$ cat config.mk
export PLATFORM = ihp-sg13g2
export DESIGN_NAME = gray_encoder_pipe
export DESIGN_NICKNAME = d
export VERILOG_FILES = /design/src/rtl/gray_pkg.sv /design/src/rtl/therm_to_bin.sv /design/src/rtl/gray_encoder_pipe.sv
export SDC_FILE = /design/constraint.sdc
export NUM_CORES = 1
export LEC_CHECK = 0
export BUFFER_PORTS_ARGS = -buffer_cell sg13g2_buf_2
export CORE_MARGIN = 30
export CORE_UTILIZATION = 45
export CTS_BUF_LIST = sg13g2_buf_4 sg13g2_buf_8 sg13g2_buf_16
export DETAILED_ROUTE_END_ITERATION = 12
export PLACE_DENSITY = 0.78
export SYNTH_ARGS = -nofsm -noshare
export SYNTH_HDL_FRONTEND = slang
export SYNTH_HIERARCHICAL = 1
export SYNTH_SLANG_ARGS = --single-unit
$ cat constraint.sdc
create_clock -name clk -period 3.1 [get_ports clk]
set_clock_uncertainty 0.05 [all_clocks]
set_input_delay 0.155 -clock clk [delete_from_list [all_inputs] [get_ports clk]]
set_output_delay 0.155 -clock clk [all_outputs]
set_load 0.005 [all_outputs]
$ cat src/rtl/gray_pkg.sv
package gray_pkg;

  localparam int MAX_W = 6;
  localparam int MAX_T = 63;

  function automatic int T_OF(input int w);
    return (2 ** w) - 1;
  endfunction

  function automatic logic [MAX_W-1:0] bin2gray(input logic [MAX_W-1:0] b);
    return b ^ (b >> 1);
  endfunction

  function automatic logic therm_is_valid(input logic [MAX_T-1:0] t);
    logic [MAX_T:0] x;
    x = {1'b0, t};
    return ((x & (x + {{MAX_T{1'b0}}, 1'b1})) == '0);
  endfunction

endpackage

$ cat src/rtl/therm_to_bin.sv
module therm_to_bin
  import gray_pkg::*;
#(
  parameter int W = 3,
  parameter int T = T_OF(W)
) (
  input  logic [T-1:0] therm,
  output logic [W-1:0] bin,
  output logic         err
);

  always_comb begin
    bin = '0;
    for (int i = 0; i < T; i++) begin
      bin = bin + W'(therm[i]);
    end
    err = !therm_is_valid(MAX_T'(therm));
  end

endmodule

$ cat src/rtl/gray_encoder_pipe.sv
module gray_encoder_pipe
  import gray_pkg::*;
#(
  parameter int W   = 3,
  parameter int T   = T_OF(W),
  parameter int ECW = 8
) (
  input  logic           clk,
  input  logic           rst,
  input  logic           en,
  input  logic           mode,
  input  logic           in_valid,
  output logic           in_ready,
  input  logic [W-1:0]   bin_in,
  input  logic [T-1:0]   therm_in,
  output logic           out_valid,
  input  logic           out_ready,
  output logic [W-1:0]   gray_out,
  output logic           bubble_err,
  output logic [ECW-1:0] err_count
);

  function automatic logic [ECW-1:0] sat_inc(input logic [ECW-1:0] c);
    return (&c) ? c : c + ECW'(1);
  endfunction

  logic           vld_p1;
  logic [W-1:0]   bin_p1;
  logic           err_p1;
  logic           vld_p2;
  logic [W-1:0]   gray_p2;
  logic           berr_p2;
  logic [ECW-1:0] err_cnt_p2;

  logic           s2_load;
  logic           in_fire;
  logic           out_fire;
  logic [W-1:0]   therm_bin;
  logic           therm_err;
  logic [W-1:0]   bin_s1;
  logic           err_s1;

  therm_to_bin #(
    .W (W),
    .T (T)
  ) u_therm_to_bin (
    .therm (therm_in),
    .bin   (therm_bin),
    .err   (therm_err)
  );

  always_comb begin
    s2_load  = vld_p1 && (!vld_p2 || out_ready);
    in_ready = !vld_p1 || s2_load;
    in_fire  = in_valid && in_ready;
    out_fire = vld_p2 && out_ready;
    bin_s1   = '0;
    err_s1   = 1'b0;
    if (en) begin
      if (mode) begin
        bin_s1 = therm_bin;
        err_s1 = therm_err;
      end else begin
        bin_s1 = bin_in;
      end
    end
  end

  // ---- stage 1: capture input word as binary value plus bubble flag ----
  always_ff @(posedge clk) begin
    if (rst) begin
      vld_p1 <= 1'b0;
    end else if (in_fire) begin
      vld_p1 <= 1'b1;
    end else if (s2_load) begin
      vld_p1 <= 1'b0;
    end
  end

  always_ff @(posedge clk) begin
    if (in_fire) begin
      bin_p1 <= bin_s1;
      err_p1 <= err_s1;
    end
  end

  // ---- stage 2: Gray conversion, output register and error counter ----
  always_ff @(posedge clk) begin
    if (rst) begin
      vld_p2  <= 1'b0;
      gray_p2 <= '0;
      berr_p2 <= 1'b0;
    end else if (s2_load) begin
      vld_p2  <= 1'b1;
      gray_p2 <= W'(bin2gray(MAX_W'(bin_p1)));
      berr_p2 <= err_p1;
    end else if (out_fire) begin
      vld_p2  <= 1'b0;
    end
  end

  always_ff @(posedge clk) begin
    if (rst) begin
      err_cnt_p2 <= '0;
    end else if (out_fire && berr_p2) begin
      err_cnt_p2 <= sat_inc(err_cnt_p2);
    end
  end

  assign out_valid  = vld_p2;
  assign gray_out   = gray_p2;
  assign bubble_err = berr_p2;
  assign err_count  = err_cnt_p2;

endmodule

==> flow_summary.toml, run 1 <==
[synth]
synth.area.top_cells = "dfrbpq_1, a21oi_1, nand2_1"
synth-compound-area-share_pct = 14.3
ys_ff_latch = 18
ys_warn_count = 4
syn_inst = 129
synth-simple-area-share_pct = 27.0
synth_comb_area_leader = "simple AND/OR/NAND/NOR gates"
synth_top_area_share_pct = 44.4
netlist_area_mm2 = 0.00199
synthFlopType = "dfrbpq_1"
synth_mux_area_share_pct = 4.57
syn_avg_cell_area_um2 = 15.4
synth_cell_type_count = 27
synth_top_area_cell = "dfrbpq_1"
synth-xor-area-share_pct = 7.31
ys_seq_area_share_pct = 44.4
synth.top_cells.by_count = "dfrbpq_1, nand2_1, a21oi_1"

[sta]
period_needed_ns = 1.36
rsz0062_at_grt = "false"
fmax_mhz = 737
finalSetupTns_ns = 0
finalSetupViolCount = 0
slew_headroom_pct = 88.1
worstMarginPinSlew_ns = 0.299
worst_slack_ns = 1.74
timing.hold.ws_ns = 0.0831
drv_fanout = 0
hold_violations = 0
fin_crit_sh_pct = 43.8
drv_slew = 0

[global_route]
antenna_found_initial = 0
grtUsageTotal_pct = 3.33
grt_pass1_vias = 927
grt_overflow = 0
grt_pass1_wl_mm = 5.77
grt_max_degree = 9

[floorplanning]
die_h_um = 126
core_area_mm2 = 0.00423
die_w_um = 126
start_util_pct = 47.0
die_area_mm2 = 0.0160
nWellTaps = 0
std_cell_rows = 17
ios = 30

[route]
wl_metal3_mm = 1.58
detail-route-antenna-nets = 0
drc = 0
avgRoutedWirePerCell_um = 21.1
drt_iter0_drc = 56
wl_metal4_um = 42
wl_mm = 3.84
viasPerCell = 5.39
wl_metal2_mm = 2.22
first_pass_iters = 4
num_vias = 981

[cts]
clk_pin_slew_ns = 0.04
cts_buffers = 5
htreeDepth = 2
cts_buffer_depth = 2
tritoncts = "built"
cts_sinks = 18
clock_latency_ns = 0.18
root_buffer = "buf_4"
holdBufCountCts = 0
cts_setup_buffers = 0
cts_resized = 0

[finish]
layout-drive-gt1-share_pct = 20.9
n_fill_cell = 242
synthToLayoutAreaGrowth_pct = 23.7
final_nets = 198
antenna_cells = 0
stdcell_count = 182

[worst_setup_path]
cp.arrival_ns = 1.36
slowest_delay_ns = 0.21
endpoint_kind = "flop"
path_cells = "buf_2, xnor2_1, xnor2_1, mux2_1, a221oi_1, xor2_1, mux2_1, nand2_1, o21ai_1"
critPathSlowestCell = "mux2_1"
critical_path_required_ns = 3.11
cp-start-kind = "input pin"
worstPathMaxFanout = 7
critical_path_class = "in2reg"

[pwr]
swShare_pct = 17.1
power.density_mw_per_mm2 = 205
combPwrFrac_pct = 11.7
p_int_w = 0.000417
clock_power_share_pct = 22.3
netSwitchingPower_w = 0.0000858
pwr-share-seq_pct = 66.1
ir_drop_mv = 1.41
power_leakage_nw = 120

[placed_design]
post-place-cells = 175
pre_cts_slack_ns = 1.58
gp_congestion = 0.539
dpl.hpwl_mm = 3.18
port-buffer-count = 29

[run_status]
status = "completed"

[job]
maxCapViolations = 0

[hold_path]
hold_class = "in2reg"
[layer usage]
metal / vias up / GRT usage, % / share of wire [%]
Metal2: 415 / 8.92 / 58
Metal4: 0 / 0 / 1.1
Metal1: 552 / - / -
Metal5: - / 0 / 0
Metal3: 14 / 4.87 / 41
[flip-flops by register name, summed over array words and instances (netlist names)]
register and flops:
err_count 8, out_valid 1, bin_p1 3, gray_out 3, vld_p1 1, bubble_err 1
err_p1 1
[power by group through the flow]
stage / Combinational [W] / Sequential (W) / Clock [W]
global placement: 0.0000562 / 0.000336 / 0
floorplan: 0.0000384 / 0.000335 / 0
detailed placement: 0.0000580 / 0.000336 / 0
global route: 0.0000658 / 0.000333 / 0.000122
finish: 0.0000586 / 0.000332 / 0.000112
CTS: 0.0000583 / 0.000332 / 0.000115
[layout by cell type, fill, tap and decap left out]
master     n
nand3b_1   2
buf_2     29
nor2_2     1
xor2_1     4
and4_1     2
mux2_1     5
xnor2_1    6
or3_1      1
or2_1      3
inv_1      8
nand2b_1   1
buf_1      1
a221oi_1   1
nand3_1    5
nor3_2     2
and2_1     3
a21oi_1   15
and3_1     3
a21o_1     2
buf_4      5
nand2_1   18
or2_2      1
o21ai_1   12
nand4_1    3
dfrbpq_1  18
nor2b_1    1
nor2_1     7
tiehi     18
nor3_1     5
[metrics by stage]
stage               instance area [um2]  total power [W]  utilization (%)
floorplan                          2110         0.000373                -
global placement                   2370         0.000392             56.2
detailed placement                 2370         0.000394             56.2
CTS                                2460         0.000506             58.1
global route                       2460         0.000521             58.1
finish                             2460         0.000503             58.1
[kinds of logic after synthesis]
logic type,after synthesis
AND/OR/NAND/NOR,58
multiplexers,5
flip-flops,18
buffers and inverters,7
other,1
XOR/XNOR,10
AO/OA/AOI/OAI,30
[path summary, 6_finish.rpt]
check | cells after the start | endpoint | from | slack [ns]
worst max register to register | 4 | err_count[6] | out_valid | 2.02
worst min register to register | 2 | gray_out[1] | gray_out[1] | 0.24
worst max-delay path | 9 | bin_p1[1] | therm_in[1] | 1.74
worst min-delay path | 2 | err_count[7] | rst | 0.08
[area by class of cell]
type	count	area (um2)	share of cell area, %
multi-input combinational	103	1060	43.1
sequential	18	882	35.9
timing repair buffer	30	270	11.0
tie	18	131	5.32
clock buffer	5	72.6	2.95
inverter	6	32.7	1.33
clock inverter	2	10.9	0.443
[worst max-delay path: cells and delay by family]
family	cells	cell delay (ns)
compound gates	2	0.28
xor+xnor	3	0.45
buf+inv	1	0.10
mux	2	0.32
simple gates	1	0.05
(Power assumes the default switching activity.)
==> inputs of run 2 (changes only) <==
--- a/config.mk
+++ b/config.mk
@@ -5,12 +5,13 @@
 export SDC_FILE = /design/constraint.sdc
 export NUM_CORES = 1
 export LEC_CHECK = 0
+export ABC_AREA = 1
 export BUFFER_PORTS_ARGS = -buffer_cell sg13g2_buf_2
 export CORE_MARGIN = 30
 export CORE_UTILIZATION = 45
 export CTS_BUF_LIST = sg13g2_buf_4 sg13g2_buf_8 sg13g2_buf_16
 export DETAILED_ROUTE_END_ITERATION = 12
-export PLACE_DENSITY = 0.78
+export PLACE_DENSITY = 0.79
 export SYNTH_ARGS = -nofsm -noshare
 export SYNTH_HDL_FRONTEND = slang
 export SYNTH_HIERARCHICAL = 1
==> constraint.sdc (replaced) <==
create_clock -name clk -period 1.4 [get_ports clk]
set_clock_uncertainty 0.05 [all_clocks]
set_input_delay 0.07 -clock clk [delete_from_list [all_inputs] [get_ports clk]]
set_output_delay 0.07 -clock clk [all_outputs]
set_load 0.005 [all_outputs]
==> run 2 against run 1 <==
Core utilization fell by 0.66 points. Sequential share of layout area increased by 0.95 points. Global-route usage is 0.32 points higher. Sequential power grew 120%. Sequential cell count is the same. Critical path type is now reg2reg.
==> flow_summary.toml, run 2 <==
[synth]
synthFlopType = "dfrbpq_1"
synth.top_cells.by_count = "inv_1, a21oi_1, dfrbpq_1, nand2_1, nand3_1"
synth.area.top_cells = "dfrbpq_1, a21oi_1, nand2_1"
netlist_area_mm2 = 0.00192
syn_inst = 137
ys_ff_latch = 18
syn_avg_cell_area_um2 = 14.0
ys_warn_count = 4
synth_top_area_cell = "dfrbpq_1"
synth_cell_type_count = 18
synth.most_common_cell = "inv_1"
ys_seq_area_share_pct = 46.0
synth_top_area_share_pct = 46.0

[sta]
drv_slew = 0
worstMarginPinSlew_ns = 0.154
finalSetupTns_ns = 0
hold_violations = 0
drv_fanout = 0
rsz0062_at_grt = "false"
fmax_mhz = 879
slew_headroom_pct = 93.9
period_needed_ns = 1.14
finalSetupViolCount = 0
timing.hold.ws_ns = 0.0194
worst_slack_ns = 0.262
fin_crit_sh_pct = 81.3

[hold_path]
holdPathEnd = "out_valid"
worstHoldStart = "rst"
min_path_cells = 2
hold_class = "in2reg"

[worst_setup_path]
timing.rr.start = "err_count[1]"
cpMostUsedCell = "nand2_2"
slowest_delay_ns = 0.22
endpoint_kind = "flop"
rr_worst_depth = 7
path_cells = "nand2_2, nor3_2, nand4_1, buf_1, nand2_2, nand2_1, a21oi_1"
worstPathMaxFanout = 7
r2r_slack_ns = 0.26
cp.arrival_ns = 1.15
critPathSlowestCell = "dfrbpq_1"
critical_path_required_ns = 1.41
critical_path_class = "reg2reg"
cp-start-kind = "flop"
r2r-end = "err_count[2]"

[job]
maxCapViolations = 0

[finish]
n_fill_cell = 248
layout-drive-gt1-share_pct = 24.1
final_cell_mix = "buf_2, inv_1"
mostFrequentLayoutCell = "buf_2"
largest_reg_flops = 8
final_nets = 207
synthToLayoutAreaGrowth_pct = 24.9
stdcell_count = 191
antenna_cells = 0

[floorplanning]
die_area_mm2 = 0.0157
std_cell_rows = 17
start_util_pct = 46.0
nWellTaps = 0
die_w_um = 125
die_h_um = 125
core_area_mm2 = 0.00416
ios = 30

[global_route]
grt_pass1_vias = 998
grt_overflow = 0
antenna_found_initial = 0
grt_pass1_wl_mm = 6.34
grt_max_degree = 9
grtUsageTotal_pct = 3.65

[cts]
tritoncts = "built"
cts_sinks = 18
clock_latency_ns = 0.18
root_buffer = "buf_4"
cts_buffers = 5
cts_resized = 0
clk_pin_slew_ns = 0.04
cts_buffer_depth = 2
cts_setup_buffers = 0
holdBufCountCts = 0
htreeDepth = 2

[route]
num_vias = 1034
drt_iter0_drc = 90
detail-route-antenna-nets = 0
drc = 0
first_pass_iters = 4
avgRoutedWirePerCell_um = 20.9
viasPerCell = 5.41
wl_mm = 3.99

[pwr]
power_w = 0.00111
power.density_mw_per_mm2 = 462
power_leakage_nw = 118
ir_drop_mv = 2.78

[placed_design]
port-buffer-count = 29
gp_congestion = 0.518
pre_cts_slack_ns = 0.151
dpl.hpwl_mm = 3.38
post-place-cells = 184

[run_status]
status = "completed"
[run 2: worst max path at each step]
stage,slack (ns),startpoint,cells past startpoint,to
floorplan,0.37,therm_in[0],11,bin_p1[1]
global placement,0.24,therm_in[1],13,bin_p1[1]
detailed placement,0.15,therm_in[1],14,bin_p1[1]
CTS,0.28,err_count[2],7,err_count[2]
global route,0.17,err_count[1],7,err_count[2]
finish,0.26,err_count[1],7,err_count[2]
[run 2: logic make-up after synthesis]
group / after synthesis / share of synthesized area, %
flip-flops: 18 / 46.0
AND/OR/NAND/NOR: 56 / 25.4
AO/OA/AOI/OAI: 31 / 15.6
buffers and inverters: 23 / 6.53
XOR/XNOR: 8 / 6.06
other: 1 / 0.379
[run 2: final cells by class]
cell class	count	area (um2)	share of cell area [%]
Inverter	23	125	5.23
Sequential cell	18	882	36.8
Tie cell	18	131	5.46
Clock inverter	2	10.9	0.455
Timing Repair Buffer	30	270	11.3
Clock buffer	5	72.6	3.03
Multi-Input combinational cell	95	902	37.7
[run 2: per-stage QoR]
stage	utilization (%)	area (um2)
after floorplan	-	2040
after global placement	55.5	2310
after detailed placement	55.5	2310
after CTS	57.5	2390
after global routing	57.5	2390
final	57.5	2390
[run 2: critical path, delay by kind of cell (launching register included)]
family                 cells  cell delay [ns]
flip-flops                 1             0.22
AO/OA/AOI/OAI              1             0.08
AND/OR/NAND/NOR            5             0.52
buffers and inverters      1             0.16
[run 2: metal layers]
metal   track usage, %  wire [um]
Metal2            9.93       2230
Metal3            4.88       1490
Metal4           0.471        271
Metal5               0          0
[run 2: where the power goes]
group,internal (W),switching [W]
clock,0.000135,0.000117
sequential,0.000723,0.0000106
combinational,0.0000506,0.0000682
==> inputs of run 3 (changes only) <==
--- a/config.mk
+++ b/config.mk
@@ -5,13 +5,13 @@
 export SDC_FILE = /design/constraint.sdc
 export NUM_CORES = 1
 export LEC_CHECK = 0
-export ABC_AREA = 1
+export ABC_AREA = 0
 export BUFFER_PORTS_ARGS = -buffer_cell sg13g2_buf_2
 export CORE_MARGIN = 30
 export CORE_UTILIZATION = 45
 export CTS_BUF_LIST = sg13g2_buf_4 sg13g2_buf_8 sg13g2_buf_16
 export DETAILED_ROUTE_END_ITERATION = 12
-export PLACE_DENSITY = 0.79
+export PLACE_DENSITY = 0.81
 export SYNTH_ARGS = -nofsm -noshare
 export SYNTH_HDL_FRONTEND = slang
 export SYNTH_HIERARCHICAL = 1
==> constraint.sdc (replaced) <==
create_clock -name clk -period 0.93 [get_ports clk]
set_clock_uncertainty 0.05 [all_clocks]
set_input_delay 0.0465 -clock clk [delete_from_list [all_inputs] [get_ports clk]]
set_output_delay 0.0465 -clock clk [all_outputs]
set_load 0.005 [all_outputs]
==> run 3 against run 2 <==
First-iteration DRC count fell by 31%. Sequential power rose by 51%. Core utilization rose by 9.8 points. Via count rose by 13%. Die area rose by 1.9%. Setup slack got worse by 0.41 ns. Critical endpoint is now bin_p1[1]. The run now ends with setup timing unresolved. Non-clock buffer count rose by 34. Critical path type is now in2reg. Design area rose by 19%. Combinational power rose by 110%. Largest cell class unchanged. Cell count rose by 13%.
==> flow_summary.toml, run 3 (synthesized netlist as in run 1, its figures left out) <==
[sta]
drv_fanout = 0
finalSetupViolCount = 3
hold_violations = 0
fin_crit_sh_pct = 116
worst_slack_ns = -0.145
slew_headroom_pct = 91.8
fmax_mhz = 930
drv_slew = 0
worstMarginPinSlew_ns = 0.204
period_needed_ns = 1.08
rsz0062_at_grt = "true"

[worst_setup_path]
r2r-end = "err_count[6]"
rr_worst_depth = 5
critical_path_class = "in2reg"
critical_path_required_ns = 0.93
crit_family = "XOR/XNOR gates"
path_cells = "buf_16, xnor2_1, xnor2_1, mux2_1, a221oi_1, xor2_1, mux2_1, nand2_2, o21ai_1"
worstPathMaxFanout = 2
critPathBufInv = 1
slowest_delay_ns = 0.19
r2r_slack_ns = 0.01
critPathSlowestCell = "mux2_1"
endpoint_kind = "flop"
timing.rr.start = "out_valid"
cp.arrival_ns = 1.08
cp-start-kind = "input pin"

[cts]
clk_pin_slew_ns = 0.04
cts_sinks = 18
htreeDepth = 2
tritoncts = "built"
root_buffer = "buf_4"
clock_latency_ns = 0.18
cts_buffers = 5
cts_buffer_depth = 2

[hold_path]
hold_class = "in2reg"
worstHoldStart = "mode"
min_path_cells = 3
holdPathEnd = "err_p1"

[route]
wl_mm = 4.61
avgRoutedWirePerCell_um = 21.3
viasPerCell = 5.42
highest_layer = "Metal4"
drc = 0
first_pass_iters = 4
wl_metal4_um = 231
wl_metal2_mm = 2.48
wl_metal3_mm = 1.90
num_vias = 1170
detail-route-antenna-nets = 0
drt_iter0_drc = 62

[floorplanning]
die_h_um = 126
core_area_mm2 = 0.00423
nWellTaps = 0
die_w_um = 126
die_area_mm2 = 0.0160
ios = 30
std_cell_rows = 17
start_util_pct = 47.0

[global_route]
grt_pass1_vias = 1151
antenna_found_initial = 0
grtUsageTotal_pct = 3.98
grt_overflow = 0
grt_max_degree = 9
grt_pass1_wl_mm = 7.04

[finish]
largest_reg_flops = 8
antenna_cells = 0
final_cell_mix = "buf_2, buf_1, tiehi, nand2_1, a21oi_1"
layout-drive-gt1-share_pct = 23.6
n_fill_cell = 222
final_nets = 232
synthToLayoutAreaGrowth_pct = 43.1
finalCoreUtilization_pct = 67.3
mostFrequentLayoutCell = "buf_2"

[placed_design]
dpl.hpwl_mm = 3.71
gp_congestion = 0.561
port-buffer-count = 29

[pwr]
ir_drop_mv = 3.93
power.density_mw_per_mm2 = 609
power_leakage_nw = 101
power_w = 0.00173

[run_status]
status = "complete, but fails checks"
violations = "setup timing"

[job]
maxCapViolations = 0
[run 3: power breakdown]
group | switching [W] | internal, W | total (W)
combinational | 0.000116 | 0.000130 | 0.000247
sequential | 0.0000152 | 0.00109 | 0.00111
clock | 0.000173 | 0.000204 | 0.000377
[run 3: worst max path at each step]
stage | from | endpoint | cells after the start
after global routing | therm_in[1] | bin_p1[1] | 9
after detailed placement | therm_in[1] | bin_p1[1] | 9
after global placement | therm_in[1] | bin_p1[1] | 9
after floorplan | therm_in[1] | bin_p1[1] | 8
final | therm_in[1] | bin_p1[1] | 9
after CTS | therm_in[0] | bin_p1[1] | 9
[run 3: through the flow]
step | TNS [ns] | area (um2) | hold slack (ns) | cells | setup WS (ns)
floorplan | -0.453 | 2120 | 0.0998 | 146 | -0.253
global placement | -0.625 | 2570 | 0.165 | 201 | -0.277
detailed placement | -0.880 | 2570 | 0.173 | 201 | -0.368
CTS | -0.278 | 2780 | 0.0206 | 212 | -0.154
global route | -0.626 | 2840 | 0.0323 | 216 | -0.225
finish | -0.290 | 2840 | 0.0287 | 216 | -0.145
[run 3: area by class of cell]
class                   count  area [um2]  area share, %
clock buffers               5        72.6           2.55
clock inverters             2        10.9          0.383
inverters                   6        32.7           1.15
multi-input cells         103        1080           37.8
flip-flops and latches     18         891           31.3
tie cells                  18         131           4.59
repair buffers             64         630           22.1
[run 3: repair_timing]
item,CTS,global route
setup buffers,2,4
setup endpoints to repair,5,9
hold buffers,3,0
endpoints found under the hold margin,3,0
pin swaps,6,11
gates resized for setup,6,7
[run 3: tightest hold or removal path: cells and delay by family]
family                 cells  cell delay (ns)
AO/OA/AOI/OAI              1             0.05
AND/OR/NAND/NOR            1             0.05
buffers and inverters      1             0.08
[run 3: routing by layer]
layer   track usage, %  vias up
Metal1               -      619
Metal2            10.3      507
Metal3            5.92       44
Metal4           0.174        0
Metal5               0        -
